==> config.mk <==
export PLATFORM = ihp-sg13g2
export DESIGN_NAME = instruction_fetch
export DESIGN_NICKNAME = d
export VERILOG_FILES = /design/src/rtl/instruction_fetch.sv
export SDC_FILE = /design/constraint.sdc
export NUM_CORES = 1
export LEC_CHECK = 0
export BUFFER_PORTS_ARGS = -buffer_cell sg13g2_buf_2
export CAP_MARGIN = 20
export CORE_MARGIN = 18
export CORE_UTILIZATION = 52
export CTS_CLUSTER_SIZE = 5
export DETAILED_ROUTE_END_ITERATION = 7
export PLACE_DENSITY_LB_ADDON = 0.1
export SYNTH_ARGS = -nofsm -noshare
export SYNTH_HDL_FRONTEND = slang
export SYNTH_SLANG_ARGS = --single-unit
==> constraint.sdc <==
create_clock -name clk -period 1.42 [get_ports clk]
set_input_delay 0.426 -clock clk [delete_from_list [all_inputs] [get_ports clk]]
set_output_delay 0.426 -clock clk [all_outputs]
set_load 0.05 [all_outputs]
==> src/rtl/instruction_fetch.sv <==
// Instruction fetch stage: owns the program counter, issues one outstanding word
// read at a time and hands {instruction, p_count} downstream through a 2-entry buffer.
module instruction_fetch #(
    parameter logic [31:0] RESET_PC = 32'h0000_0000
) (
    input  logic        clk,
    input  logic        rst_n,
    output logic        imem_req,
    output logic [31:0] imem_addr,
    input  logic        imem_rvalid,
    input  logic [31:0] imem_rdata,
    output logic [31:0] instruction,
    output logic [31:0] p_count,
    output logic        inst_valid,
    input  logic        inst_ready,
    input  logic        redirect_valid,
    input  logic [31:0] redirect_pc
);

    // Handshakes: a beat moves when valid and ready are both high on a rising edge;
    // valid never waits on ready, and a raised valid (or imem_req) holds its payload
    // stable until the beat completes, except when a redirect or reset flushes it.

    typedef enum logic {
        RUN   = 1'b0,
        DRAIN = 1'b1
    } state_t;

    localparam logic [31:0] WORD_MASK = 32'hFFFF_FFFC;

    state_t      state;
    state_t      state_nxt;
    logic [31:0] fetch_pc;
    logic [31:0] drain_addr;
    logic        outstanding;
    logic        skid_valid;
    logic [31:0] skid_instr;
    logic [31:0] skid_pc;

    logic        accept;
    logic        load_entry;
    logic        xfer;
    logic        start_drain;

    // A response only counts while a request is actually being presented.
    assign accept      = imem_req & imem_rvalid;
    assign load_entry  = accept & (state == RUN) & ~redirect_valid;
    assign xfer        = inst_valid & inst_ready;
    assign start_drain = redirect_valid & (state == RUN) & outstanding & ~imem_rvalid;

    always_comb begin
        state_nxt = state;
        imem_req  = 1'b0;
        imem_addr = fetch_pc;
        if (state == RUN) begin
            imem_req  = rst_n & ~skid_valid;
            imem_addr = fetch_pc;
            if (start_drain) begin
                state_nxt = DRAIN;
            end
        end else begin
            // The memory has already committed to drain_addr, so keep asking for it.
            imem_req  = rst_n;
            imem_addr = drain_addr;
            if (accept) begin
                state_nxt = RUN;
            end
        end
    end

    always_ff @(posedge clk) begin
        if (!rst_n) begin
            state       <= RUN;
            fetch_pc    <= RESET_PC & WORD_MASK;
            drain_addr  <= 32'h0;
            outstanding <= 1'b0;
            skid_valid  <= 1'b0;
            skid_instr  <= 32'h0;
            skid_pc     <= 32'h0;
            inst_valid  <= 1'b0;
            instruction <= 32'h0;
            p_count     <= 32'h0;
        end else begin
            state       <= state_nxt;
            outstanding <= imem_req & ~imem_rvalid;

            if (redirect_valid) begin
                fetch_pc   <= redirect_pc & WORD_MASK;
                inst_valid <= 1'b0;
                skid_valid <= 1'b0;
                if (start_drain) begin
                    drain_addr <= imem_addr;
                end
            end else begin
                if (load_entry) begin
                    fetch_pc <= fetch_pc + 32'd4;
                end

                if (xfer || !inst_valid) begin
                    // Output register is free this cycle: oldest data first.
                    if (skid_valid) begin
                        instruction <= skid_instr;
                        p_count     <= skid_pc;
                        inst_valid  <= 1'b1;
                        skid_valid  <= 1'b0;
                    end else if (load_entry) begin
                        instruction <= imem_rdata;
                        p_count     <= fetch_pc;
                        inst_valid  <= 1'b1;
                    end else begin
                        inst_valid  <= 1'b0;
                    end
                end else if (load_entry) begin
                    // Output is stalled; requests stop while skid is occupied.
                    skid_instr <= imem_rdata;
                    skid_pc    <= fetch_pc;
                    skid_valid <= 1'b1;
                end
            end
        end
    end

endmodule

# --- After elaboration in Yosys (flattened, before gate mapping) ---
# Cells that the tools add are included.
classes:
  addsub: 1
  n_mux: 13
  bitwise_logic: 15
  reduce_logical: 9
op_table:
  columns: ["operator", "n"]
  rows:
  - ["$mux W32", 7]
  - ["$add A32 B3 Y32 const B", 1]
  - ["$and A1 B1 Y1", 9]
  - ["$mux W1", 6]
  - ["$not A1 Y1", 6]
  - ["$reduce_and A3 Y1", 2]
  - ["$reduce_bool A2 Y1", 2]
  - ["$reduce_or A3 Y1", 1]
  - ["$reduce_and A2 Y1", 1]
  - ["$reduce_or A2 Y1", 1]
  - ["$logic_not A1 Y1", 1]
  - ["$logic_or A1 B1 Y1", 1]
totals:
  ff_bits: 196
  input_bits: 69
  out_inout_bits: 98
  word_cells: 49

# --- Logic depth before layout (Yosys ltp) ---
# Gate-level depths: netlist of run 1.
depth:
  depth_word: 8
  ltp_mapped: 8
  ltp_nobuf: 5

# --- Worst setup path after synthesis of run 1 ---
# Ideal clock, no wire load.
synth_path:
  path_kind: "input port to flip-flop"
  startpoint: "in rst_n"
  endpoint: "reg fetch_pc[30]"
  setup_time_ns: 0.124
  t_arrival_ns: 1.308
  required_time_ns: 1.296
  setup_slack_ns: -0.012
  cell_stages: 8
  path_buffers: 3
  cell_sequence: "buf_8 > nand3b_1 > buf_4 > or4_1 > buf_4 > nor4_2 > xnor2_1 > o21ai_1"
synth_between:
  elab_chain_len: 6
synth_rtl:
  columns: ["element", "line", "text"]
  rows:
  - ["start, declared", "7", "input logic rst_n,"]
  - ["$and A1 B1 Y1", "56", "imem_req = rst_n & ~skid_valid;"]
  - ["$mux W1", "55", "if (state == RUN) begin"]
  - ["$and A1 B1 Y1", "46", "assign accept = imem_req & imem_rvalid;"]
  - ["$and A1 B1 Y1 (2 in a row)", "47", "assign load_entry = accept & (state == RUN) & ~redirect_valid;"]
  - ["$reduce_bool A2 Y1 (no line)", null, null]
  - ["end signal, assigned", "74", "fetch_pc <= RESET_PC & WORD_MASK;"]
  - ["end signal, assigned", "88", "fetch_pc <= redirect_pc & WORD_MASK;"]
  - ["end signal, assigned", "96", "fetch_pc <= fetch_pc + 32'd4;"]
  - ["end, declared", "33", "logic [31:0] fetch_pc;"]
# Several ways; a longest one is shown, not always the timed one.
# A chain may end at the register's enable or synchronous reset.

# --- Final worst setup path of run 1 ---
layout_path:
  startpoint: "reg state"
  endpoint: "out imem_addr[5]"
layout_between:
  elab_chain_len: 1
layout_rtl:
  columns: ["element", "line", "text"]
  rows:
  - ["start, declared", "31", "state_t state;"]
  - ["start signal, assigned", "84", "state <= state_nxt;"]
  - ["$mux W32", "55", null]
  - ["end, declared", "9", "output logic [31:0] imem_addr,"]
# No other way between the ends.

==> key figures, run 1 <==
Final layout
  – Register area: 9310 sq um
  – Share of cells above drive strength 1: 18.9%
  – Footprint of the multi-input gates: 7360 sq um
  – # diodes: 0
  – Fillcell total: 1636
  – Design area: 23400 sq um
  – Area Overhead vs Synth: 32.2%
  – Finished Layout Cells: 1561
  – Final #Nets: 1630
  – Final Util: 70.0%

Critical path
  – CP max FO: 7
  – R2R Path Start: state
  – Worst path max stage delay: 0.20 ns
  – Slowest stage cell, crit path: buf_4
  – CP Buf/Inv Count: 3
  – Most frequent CP cell: buf_8
  – Worst R2R Path Depth: 11
  – Worst Setup End Kind: primary output
  – Flop2flop setup slack: 0.03 ns
  – Critical Path RT: 0.99 ns
  – Type of origin of the critical path: flip-flop
  – Critical path's top delay family: buffers and inverters
  – Worst Path Arrival: 1.11 ns
  – CP cell instances: buf_8 -> buf_8 -> o21ai_1 -> buf_4
  – RR Endpoint: p_count[17]
  – CP Class: reg -> out

Outcome
  – Outcome: finished with violations
  – Failing checks: fanout limit, setup timing

Power
  – Pleak: 768 nW
  – P per Cell Area: 581 nW/um^2
  – Total power: 13.6 mW
  – Peak VDD IR: 33.7 mV

Timing
  – Min Tclk post-route: 1.54 ns
  – Slew Limit Headroom: 86.7%
  – Worst Max-Slew Pin Slew: 0.334 ns
  – Final setup TNS: -2.21 ns
  – Setup-failing EPs final: 33
  – Max-slew violation count: 0
  – Max-fanout violation count: 1
  – Fin crit share: 108%
  – Final Hold Vio Count: 0
  – Worst Skew: 0.00938 ns
  – Unrepaired setup endpoints after global routing: yes
  – Fmax: 651 MHz
  – Final setup margin: -0.116 ns
  – Worst hold slack: 0.206 ns

Yosys
  – Mapped Area: 17700 sq um
  – #FFs+latches synth: 190
  – Avg Cell Area, Syn: 16.4 sq um
  – Cell variety after synth: 30
  – Largest area contributor in the netlist: dfrbpq_1
  – Share of the synthesized area in the top cell type: 52.7%
  – YS warnings: 1
  – Sequential area share after synthesis: 52.7%
  – Area contributors post-synth: dfrbpq_1 53%, a21oi_1 8.0%, nand2_1 5.8%, mux2_1 5.3%, and2_1 5.0%
  – Synth Instances: 1080

GRT
  – Antenna violations before repair: 0
  – Largest net degree at the start of global routing: 17
  – Vias in the first global route: 8509
  – First-pass GRT wire length: 55500 microns
  – Total congestion overflow: 0
  – GRT Util Overall: 9.77%

Clocking
  – Cts hold-fix bufs: 0
  – Clock Tree Buf Depth: 3
  – CTS clk-pin slew, worst paths: 0.03 ns
  – Latest clock arrival within the worst-skew pair: 0.37 ns
  – Sinks on Clock Net: 190
  – Root Buffer: buf_8
  – TritonCTS buffer count: 49
  – CTS H-Tree Depth: 5
  – CTS tree: built

Worst hold path
  – Worst Hold Class: in -> reg
  – Min-Delay Endpoint: outstanding
  – Hold Crit Start: imem_rvalid
  – Hold Path Stages: 2

Drt
  – DR DRC count: 0
  – Antenna viol nets, final: 0
  – Vias per cell: 5.20
  – Iteration count of the initial detailed-routing pass: 5
  – WL final: 35700 microns
  – Avg WL per Cell: 22.9 microns
  – Routed vias: 8122
  – First-iteration detailed-routing DRC count: 379

Placement
  – GP Congestion: 0.545
  – Number of buffers added on ports: 162
  – Pre-CTS WS: -0.306 ns
  – Hpwl dp: 27700 microns
  – Cell Area, Placed: 21300 sq um
  – Cell count after placement: 1502

Floorplanning
  – Tapcells: 0
  – Num rows: 48
  – Ports: 167
  – Die H: 220 microns
  – Die area: 48500 sq um
  – Chip Width: 220 microns
  – Core ar.: 33400 sq um
  – Starting density of the core: 53.0%

Flow run
  – Max-cap violation count: 0
synthesized netlist by cell type:
cell      count
nor4_1        2
mux2_1       52
nand4_1      11
o21ai_1      90
buf_8         3
nor2_1       81
or2_1         1
nor3_2        2
buf_1        76
nand3_1      17
xor2_1       18
nor2b_1       1
or4_1         2
buf_4         3
nand2b_1     63
buf_2        32
dfrbpq_1    190
tiehi         1
a221oi_1      1
nor3_1        4
inv_1        10
nand3b_1      1
and3_1        2
and2_1       97
nor4_2        8
xnor2_1      12
a21oi_1     156
nand2_1     142
tielo         1
or3_1         1
cell type report:
type | count | area share (%)
inverter | 10 | 0.256
multi-input combinational | 764 | 31.5
timing repair buffer | 354 | 15.9
sequential | 190 | 39.9
clock buffer | 49 | 6.44
clock inverter | 2 | 0.0466
tie | 192 | 5.97
metal layers:
layer	global-route usage, %	wire length [microns]	up-vias
Metal1	-	-	4495
Metal2	24.1	19300	3545
Metal3	15.8	15900	82
Metal4	0	503	0
Metal5	0	0	-
worst register-to-register path, delay by kind of cell, from the launching register on:
kind,cells,stage delay [ns]
AOI/OAI and AO/OA,2,0.25
and+or+nand+nor,3,0.23
buffers and inverters,6,0.61
DFF,1,0.19
kinds of logic (layout without fill, tap and decap cells):
logic type | Yosys count | after routing | share of synthesized area [%]
xor+xnor | 30 | 30 | 2.47
other cells | 2 | 192 | 0.0822
buf+inv | 124 | 415 | 5.72
mux | 52 | 52 | 5.34
simple gates | 435 | 435 | 21.0
flops | 190 | 190 | 52.7
compound gates | 247 | 247 | 12.7
timing repair:
item                       4_1_cts  5_1_grt
pin swaps                        3        6
setup endpoints to repair       35       37
setup buffers                    3        5
resized for setup               51       31
how the worst max path moves through the flow:
stage,from,to,depth (start not counted)
5_1_grt,state,imem_addr[5],4
2_1_floorplan,rst_n,fetch_pc[29],8
3_5_place_dp,rst_n,instruction[21],11
4_1_cts,state,imem_addr[3],4
3_3_place_gp,rst_n,skid_instr[7],9
6_report,state,imem_addr[5],4
flip-flops by register name, indices dropped and copies added, names as in the netlist, 30 cells and up:
register     cells
instruction     32
fetch_pc        30
drain_addr      32
skid_pc         30
p_count         30
skid_instr      32
power breakdown:
group | switching, mW | internal (mW) | total, mW
clock network | 1.65 | 3.35 | 5.00
logic | 0.669 | 0.403 | 1.07
registers | 0.0642 | 7.44 | 7.50
total | 2.38 | 11.2 | 13.6
placed cells by master, fill, tap and decap left out, types with 3 or more instances in the layout:
cell	synthesis	layout
nand2_1	142	142
buf_4	3	27
nor3_2	2	3
nor3_1	4	3
nor2_1	81	81
nor4_2	8	9
inv_2	0	3
nand4_1	11	11
buf_2	32	157
inv_1	10	9
tiehi	1	190
and2_1	97	97
o21ai_1	90	90
buf_8	3	74
dfrbpq_1	190	188
buf_1	76	129
nand3_1	17	17
a21oi_1	156	155
nand2b_1	63	63
xnor2_1	12	12
xor2_1	18	18
buf_16	0	16
mux2_1	52	50
(Power assumes the default switching activity.)
==> run 2: changes to the inputs <==
--- a/config.mk
+++ b/config.mk
@@ -11,7 +11,7 @@
 export CORE_UTILIZATION = 52
 export CTS_CLUSTER_SIZE = 5
 export DETAILED_ROUTE_END_ITERATION = 7
-export PLACE_DENSITY_LB_ADDON = 0.1
+export PLACE_DENSITY = 0.81
 export SYNTH_ARGS = -nofsm -noshare
 export SYNTH_HDL_FRONTEND = slang
 export SYNTH_SLANG_ARGS = --single-unit
==> run 2 against run 1 <==
Compared with the run above: the flow still finishes with violations (fanout limit, setup timing); wire length rose by 3.1%; critical path depth stayed put; hold slack improved by 0.023 ns; non-clock buffer count shrank 17; die area unchanged; via count increased by 2.9%; global-route usage is 0.30 points higher; worst setup slack improved by 0.045 ns; register-to-register slack is essentially flat; final cell count fell by 1.1%; utilization rose by 0.14 points; largest cell class unchanged.
==> key figures, run 2 (same netlist as run 1, synthesis figures left out) <==
Outcome
  – Outcome: finished with violations
  – Failing checks: fanout limit, setup timing

Critical path
  – Critical Path RT: 0.99 ns
  – Worst path max stage delay: 0.21 ns
  – Worst R2R Path Depth: 11
  – RR Endpoint: instruction[1]
  – R2R Path Start: state
  – CP cell instances: buf_8 -> buf_16 -> mux2_1 -> buf_8
  – Type of origin of the critical path: flip-flop
  – Worst Path Arrival: 1.07 ns
  – CP max FO: 8
  – Most frequent CP cell: buf_8
  – Flop2flop setup slack: 0.04 ns
  – Worst Setup End Kind: primary output
  – CP Class: reg -> out
  – Slowest stage cell, crit path: dfrbpq_2

Placement
  – GP Congestion: 0.527
  – Hpwl dp: 28200 microns
  – Number of buffers added on ports: 162
  – Cell count after placement: 1481

Flow run
  – Max-cap violation count: 0

GRT
  – Total congestion overflow: 0
  – First-pass GRT wire length: 57100 microns
  – Antenna violations before repair: 0
  – Vias in the first global route: 8595
  – GRT Util Overall: 10.1%
  – Largest net degree at the start of global routing: 17

Drt
  – Avg WL per Cell: 23.9 microns
  – First-iteration detailed-routing DRC count: 465
  – WL final: 36800 microns
  – Routed vias: 8357
  – Metal3 routed wirelength: 15300 microns
  – Iteration count of the initial detailed-routing pass: 5
  – Antenna viol nets, final: 0
  – Wl on Metal2: 20400 microns
  – WL Metal4: 1170 microns
  – DR DRC count: 0
  – Vias per cell: 5.41

Final layout
  – Final Util: 70.2%
  – Finished Layout Cells: 1544
  – Footprint of the multi-input gates: 7360 sq um
  – Final #Nets: 1613
  – Register area: 9320 sq um
  – Fillcell total: 1513
  – Area Overhead vs Synth: 32.5%
  – Commonest non-fill, non-tap cells in the layout: 190 x tiehi, 186 x dfrbpq_1, 155 x a21oi_1, 155 x buf_2, 141 x nand2_1
  – Most common cell after layout, fill and taps aside: tiehi
  – # diodes: 0
  – Top flop regs: drain_addr x32, instruction x32, skid_instr x32
  – Share of cells above drive strength 1: 19.8%

Floorplanning
  – Chip Width: 220 microns
  – Die H: 220 microns
  – Ports: 167
  – Core ar.: 33400 sq um
  – Starting density of the core: 53.0%
  – Num rows: 48
  – Die area: 48500 sq um
  – Tapcells: 0

Clocking
  – CTS clk-pin slew, worst paths: 0.03 ns
  – Root Buffer: buf_8
  – TritonCTS buffer count: 49
  – Sinks on Clock Net: 190
  – Latest clock arrival within the worst-skew pair: 0.37 ns
  – CTS tree: built
  – Clock Tree Buf Depth: 3
  – CTS H-Tree Depth: 5
  – Cts hold-fix bufs: 0

Worst hold path
  – Hold Path Stages: 3
  – Worst Hold Class: in -> reg
  – Hold Crit Start: redirect_pc[5]
  – Min-Delay Endpoint: fetch_pc[5]

Power
  – Total power: 13.6 mW
  – Pleak: 794 nW
  – P per Cell Area: 580 nW/um^2
  – Peak VDD IR: 12.9 mV

Timing
  – Final setup TNS: -1.20 ns
  – Final Hold Vio Count: 0
  – Max-fanout violation count: 1
  – Worst Skew: 0.00705 ns
  – Setup-failing EPs final: 28
  – Worst hold slack: 0.230 ns
  – Fmax: 671 MHz
  – Unrepaired setup endpoints after global routing: yes
  – Fin crit share: 105%
  – Final setup margin: -0.0712 ns
  – Worst Max-Slew Pin Slew: 0.343 ns
  – Min Tclk post-route: 1.49 ns
  – Slew Limit Headroom: 86.3%
  – Max-slew violation count: 0
==> run 2: worst max-delay path by stage <==
| stage | cells after the start | to | start | slack, ns |
|---|---|---|---|---|
| finish | 4 | imem_addr[28] | state | -0.07 |
| global route | 4 | imem_addr[28] | state | -0.14 |
| CTS | 4 | imem_addr[28] | state | -0.08 |
| detailed placement | 8 | p_count[24] | imem_rvalid | -0.27 |
| global placement | 9 | instruction[31] | imem_rvalid | -0.21 |
| floorplan | 8 | fetch_pc[29] | rst_n | 0.003 |
==> run 2: critical path, delay by kind of cell, from the launching register on <==
kind / cells / cell delay, ns
buffers and inverters: 3 / 0.29
DFF: 1 / 0.21
muxes: 1 / 0.18
==> run 2: cell type report <==
type	instances	area share [%]
clock buffer	49	6.43
inverter	10	0.264
clock inverter	2	0.0465
tie	192	5.95
sequential	190	39.8
timing repair buffer	337	16.1
multi-input combinational	764	31.4
==> run 2: stage by stage <==
step,worst slack (ns),cell area (sq um)
after floorplan,0.00308,19000
after global routing,-0.144,23400
after global placement,-0.205,21200
final,-0.0712,23400
after detailed placement,-0.265,21200
after CTS,-0.0841,23100
==> run 2: metal layers <==
layer   vias to the layer above  GRT usage, %  part of all wire [%]
Metal1                     4458             -                     -
Metal2                     3706          26.1                    55
Metal3                      188          15.2                    41
Metal4                        5         0.164                   3.2
Metal5                        -             0                 0.030
==> run 2: what timing repair did <==
action                                  4_1_cts  5_1_grt
resized for setup                            59       36
setup buffers                                 5        8
pin swaps                                     3        6
endpoints found under the setup margin       62      145
==> run 2: power by group <==
part           switching, mW  internal [mW]
combinational          0.671          0.407
sequential            0.0736           7.44
clock                   1.65           3.35
==> run 3: changes to the inputs <==
--- a/config.mk
+++ b/config.mk
@@ -8,10 +8,10 @@
 export BUFFER_PORTS_ARGS = -buffer_cell sg13g2_buf_2
 export CAP_MARGIN = 20
 export CORE_MARGIN = 18
-export CORE_UTILIZATION = 52
+export CORE_UTILIZATION = 57
 export CTS_CLUSTER_SIZE = 5
 export DETAILED_ROUTE_END_ITERATION = 7
-export PLACE_DENSITY = 0.81
+export PLACE_DENSITY = 0.84
 export SYNTH_ARGS = -nofsm -noshare
 export SYNTH_HDL_FRONTEND = slang
 export SYNTH_SLANG_ARGS = --single-unit
==> constraint.sdc (replaced) <==
create_clock -name clk -period 1.6 [get_ports clk]
set_input_delay 0.48 -clock clk [delete_from_list [all_inputs] [get_ports clk]]
set_output_delay 0.48 -clock clk [all_outputs]
set_load 0.05 [all_outputs]
==> run 3 against run 2 <==
Compared with the run above: the flow finishes with violations (fanout limit); final area is 2.9% lower; hold slack better by 0.043 ns; clock-buffer cell count stayed put; non-clock buffer count is 19 lower.
==> key figures, run 3 (same netlist as run 1, synthesis figures left out) <==
GRT
  – Largest net degree at the start of global routing: 17
  – Vias in the first global route: 8473
  – Total congestion overflow: 0
  – First-pass GRT wire length: 57000 microns
  – GRT Util Overall: 10.8%
  – Antenna violations before repair: 0

Floorplanning
  – Ports: 167
  – Core ar.: 30500 sq um
  – Die area: 45000 sq um
  – Chip Width: 212 microns
  – Starting density of the core: 57.8%
  – Die H: 212 microns
  – Num rows: 46
  – Tapcells: 0

Flow run
  – Max-cap violation count: 0

Drt
  – Iteration count of the initial detailed-routing pass: 4
  – Avg WL per Cell: 24.1 microns
  – DR DRC count: 0
  – Vias per cell: 5.44
  – Antenna viol nets, final: 0
  – Routed vias: 8292
  – WL final: 36700 microns
  – First-iteration detailed-routing DRC count: 434

Critical path
  – Slowest stage cell, crit path: dfrbpq_2
  – Critical Path RT: 1.12 ns
  – CP max FO: 8
  – CP Buf/Inv Count: 3
  – Type of origin of the critical path: flip-flop
  – Worst path max stage delay: 0.24 ns
  – CP Class: reg -> out
  – CP cell instances: buf_8 -> buf_16 -> mux2_1 -> buf_8
  – Critical path's top delay family: buffers and inverters
  – Most frequent CP cell: buf_8
  – Worst Setup End Kind: primary output
  – Worst Path Arrival: 1.09 ns

Final layout
  – Most common cell after layout, fill and taps aside: tiehi
  – Area Overhead vs Synth: 28.6%
  – Footprint of the multi-input gates: 7340 sq um
  – Share of cells above drive strength 1: 17.7%
  – Final #Nets: 1594
  – Fillcell total: 1381
  – # diodes: 0
  – Register area: 9310 sq um
  – Top flop regs: drain_addr x32, instruction x32, skid_instr x32
  – Commonest non-fill, non-tap cells in the layout: 190 x tiehi, 189 x dfrbpq_1, 160 x buf_2

Timing
  – Max-slew violation count: 0
  – Slew Limit Headroom: 85.3%
  – Worst hold slack: 0.273 ns
  – Worst Max-Slew Pin Slew: 0.369 ns
  – Fmax: 637 MHz
  – Final Hold Vio Count: 0
  – Worst Skew: 0.00453 ns
  – Fin crit share: 98.1%
  – Max-fanout violation count: 1
  – Setup-failing EPs final: 0
  – Unrepaired setup endpoints after global routing: yes
  – Min Tclk post-route: 1.57 ns

Worst hold path
  – Worst Hold Class: reg -> reg

Clocking
  – CTS clk-pin slew, worst paths: 0.03 ns
  – TritonCTS buffer count: 49
  – Sinks on Clock Net: 190
  – Latest clock arrival within the worst-skew pair: 0.37 ns
  – CTS H-Tree Depth: 5
  – Root Buffer: buf_8
  – Clock Tree Buf Depth: 3
  – CTS tree: built

Power
  – Peak VDD IR: 34.3 mV
  – Pleak: 632 nW
  – Total power: 12.0 mW
  – P per Cell Area: 528 nW/um^2

Outcome
  – Outcome: finished with violations
  – Failing checks: fanout limit

Placement
  – Number of buffers added on ports: 162
  – GP Congestion: 0.530
  – Hpwl dp: 28000 microns
==> run 3: cell count changes in the layout (fill, tap and decap cells not counted), sizes merged <==
| cell | delta |
|---|---|
| buf | -19 |
==> run 3: final timing paths <==
path | start | end | slack (ns) | cells past startpoint
worst max-delay path | state | imem_addr[11] | 0.03 | 4
worst min-delay path | drain_addr[1] | drain_addr[1] | 0.27 | 1
worst max register to register | state | fetch_pc[16] | 0.13 | 7
worst min register to register | drain_addr[1] | drain_addr[1] | 0.27 | 1
==> run 3: per-layer routing <==
metal	track usage, %	wire [microns]	vias up
Metal5	0	49	-
Metal4	0.108	1140	3
Metal3	16.2	15100	183
Metal2	28.4	20400	3681
Metal1	-	-	4425
==> run 3: power by group <==
part           total, mW  switching [mW]  internal [mW]
Sequential          6.67          0.0699           6.60
Clock               4.41            1.44           2.97
Combinational      0.899           0.585          0.314
==> run 3: layout make-up <==
type | instances | share of cell area, %
inverter | 10 | 0.264
multi-input combinational | 764 | 32.3
clock buffer | 49 | 6.62
tie | 192 | 6.13
sequential | 190 | 41.0
clock inverter | 2 | 0.0479
timing repair buffer | 318 | 13.6
==> run 3: metrics by stage <==
step | util (%) | std cells | setup WS [ns] | area, sq um | TNS [ns]
detailed placement | 68.6 | 1473 | -0.126 | 21000 | -6.82
global route | 74.4 | 1525 | -0.0436 | 22700 | -0.580
finish | 74.4 | 1525 | 0.0302 | 22700 | 0
CTS | 73.8 | 1525 | 0.00131 | 22600 | 0
global placement | 68.6 | 1473 | -0.0598 | 21000 | -1.69
floorplan | - | 1270 | 0.0803 | 19000 | 0
==> run 3: repair_timing <==
action | CTS | global route
endpoints found under the setup margin | 32 | 30
setup buffers | 1 | 0
hold buffers | 0 | 0
pin swaps | 1 | 3
gates resized for setup | 17 | 27
==> run 3: worst reg2reg max path, stage by stage (launching register included) <==
cell,delay (ns)
dfrbpq_2,0.23
nand3b_1,0.24
buf_4,0.15
nor3_2,0.14
buf_2,0.16
nand4_1,0.17
xnor2_1,0.15
a21oi_1,0.10
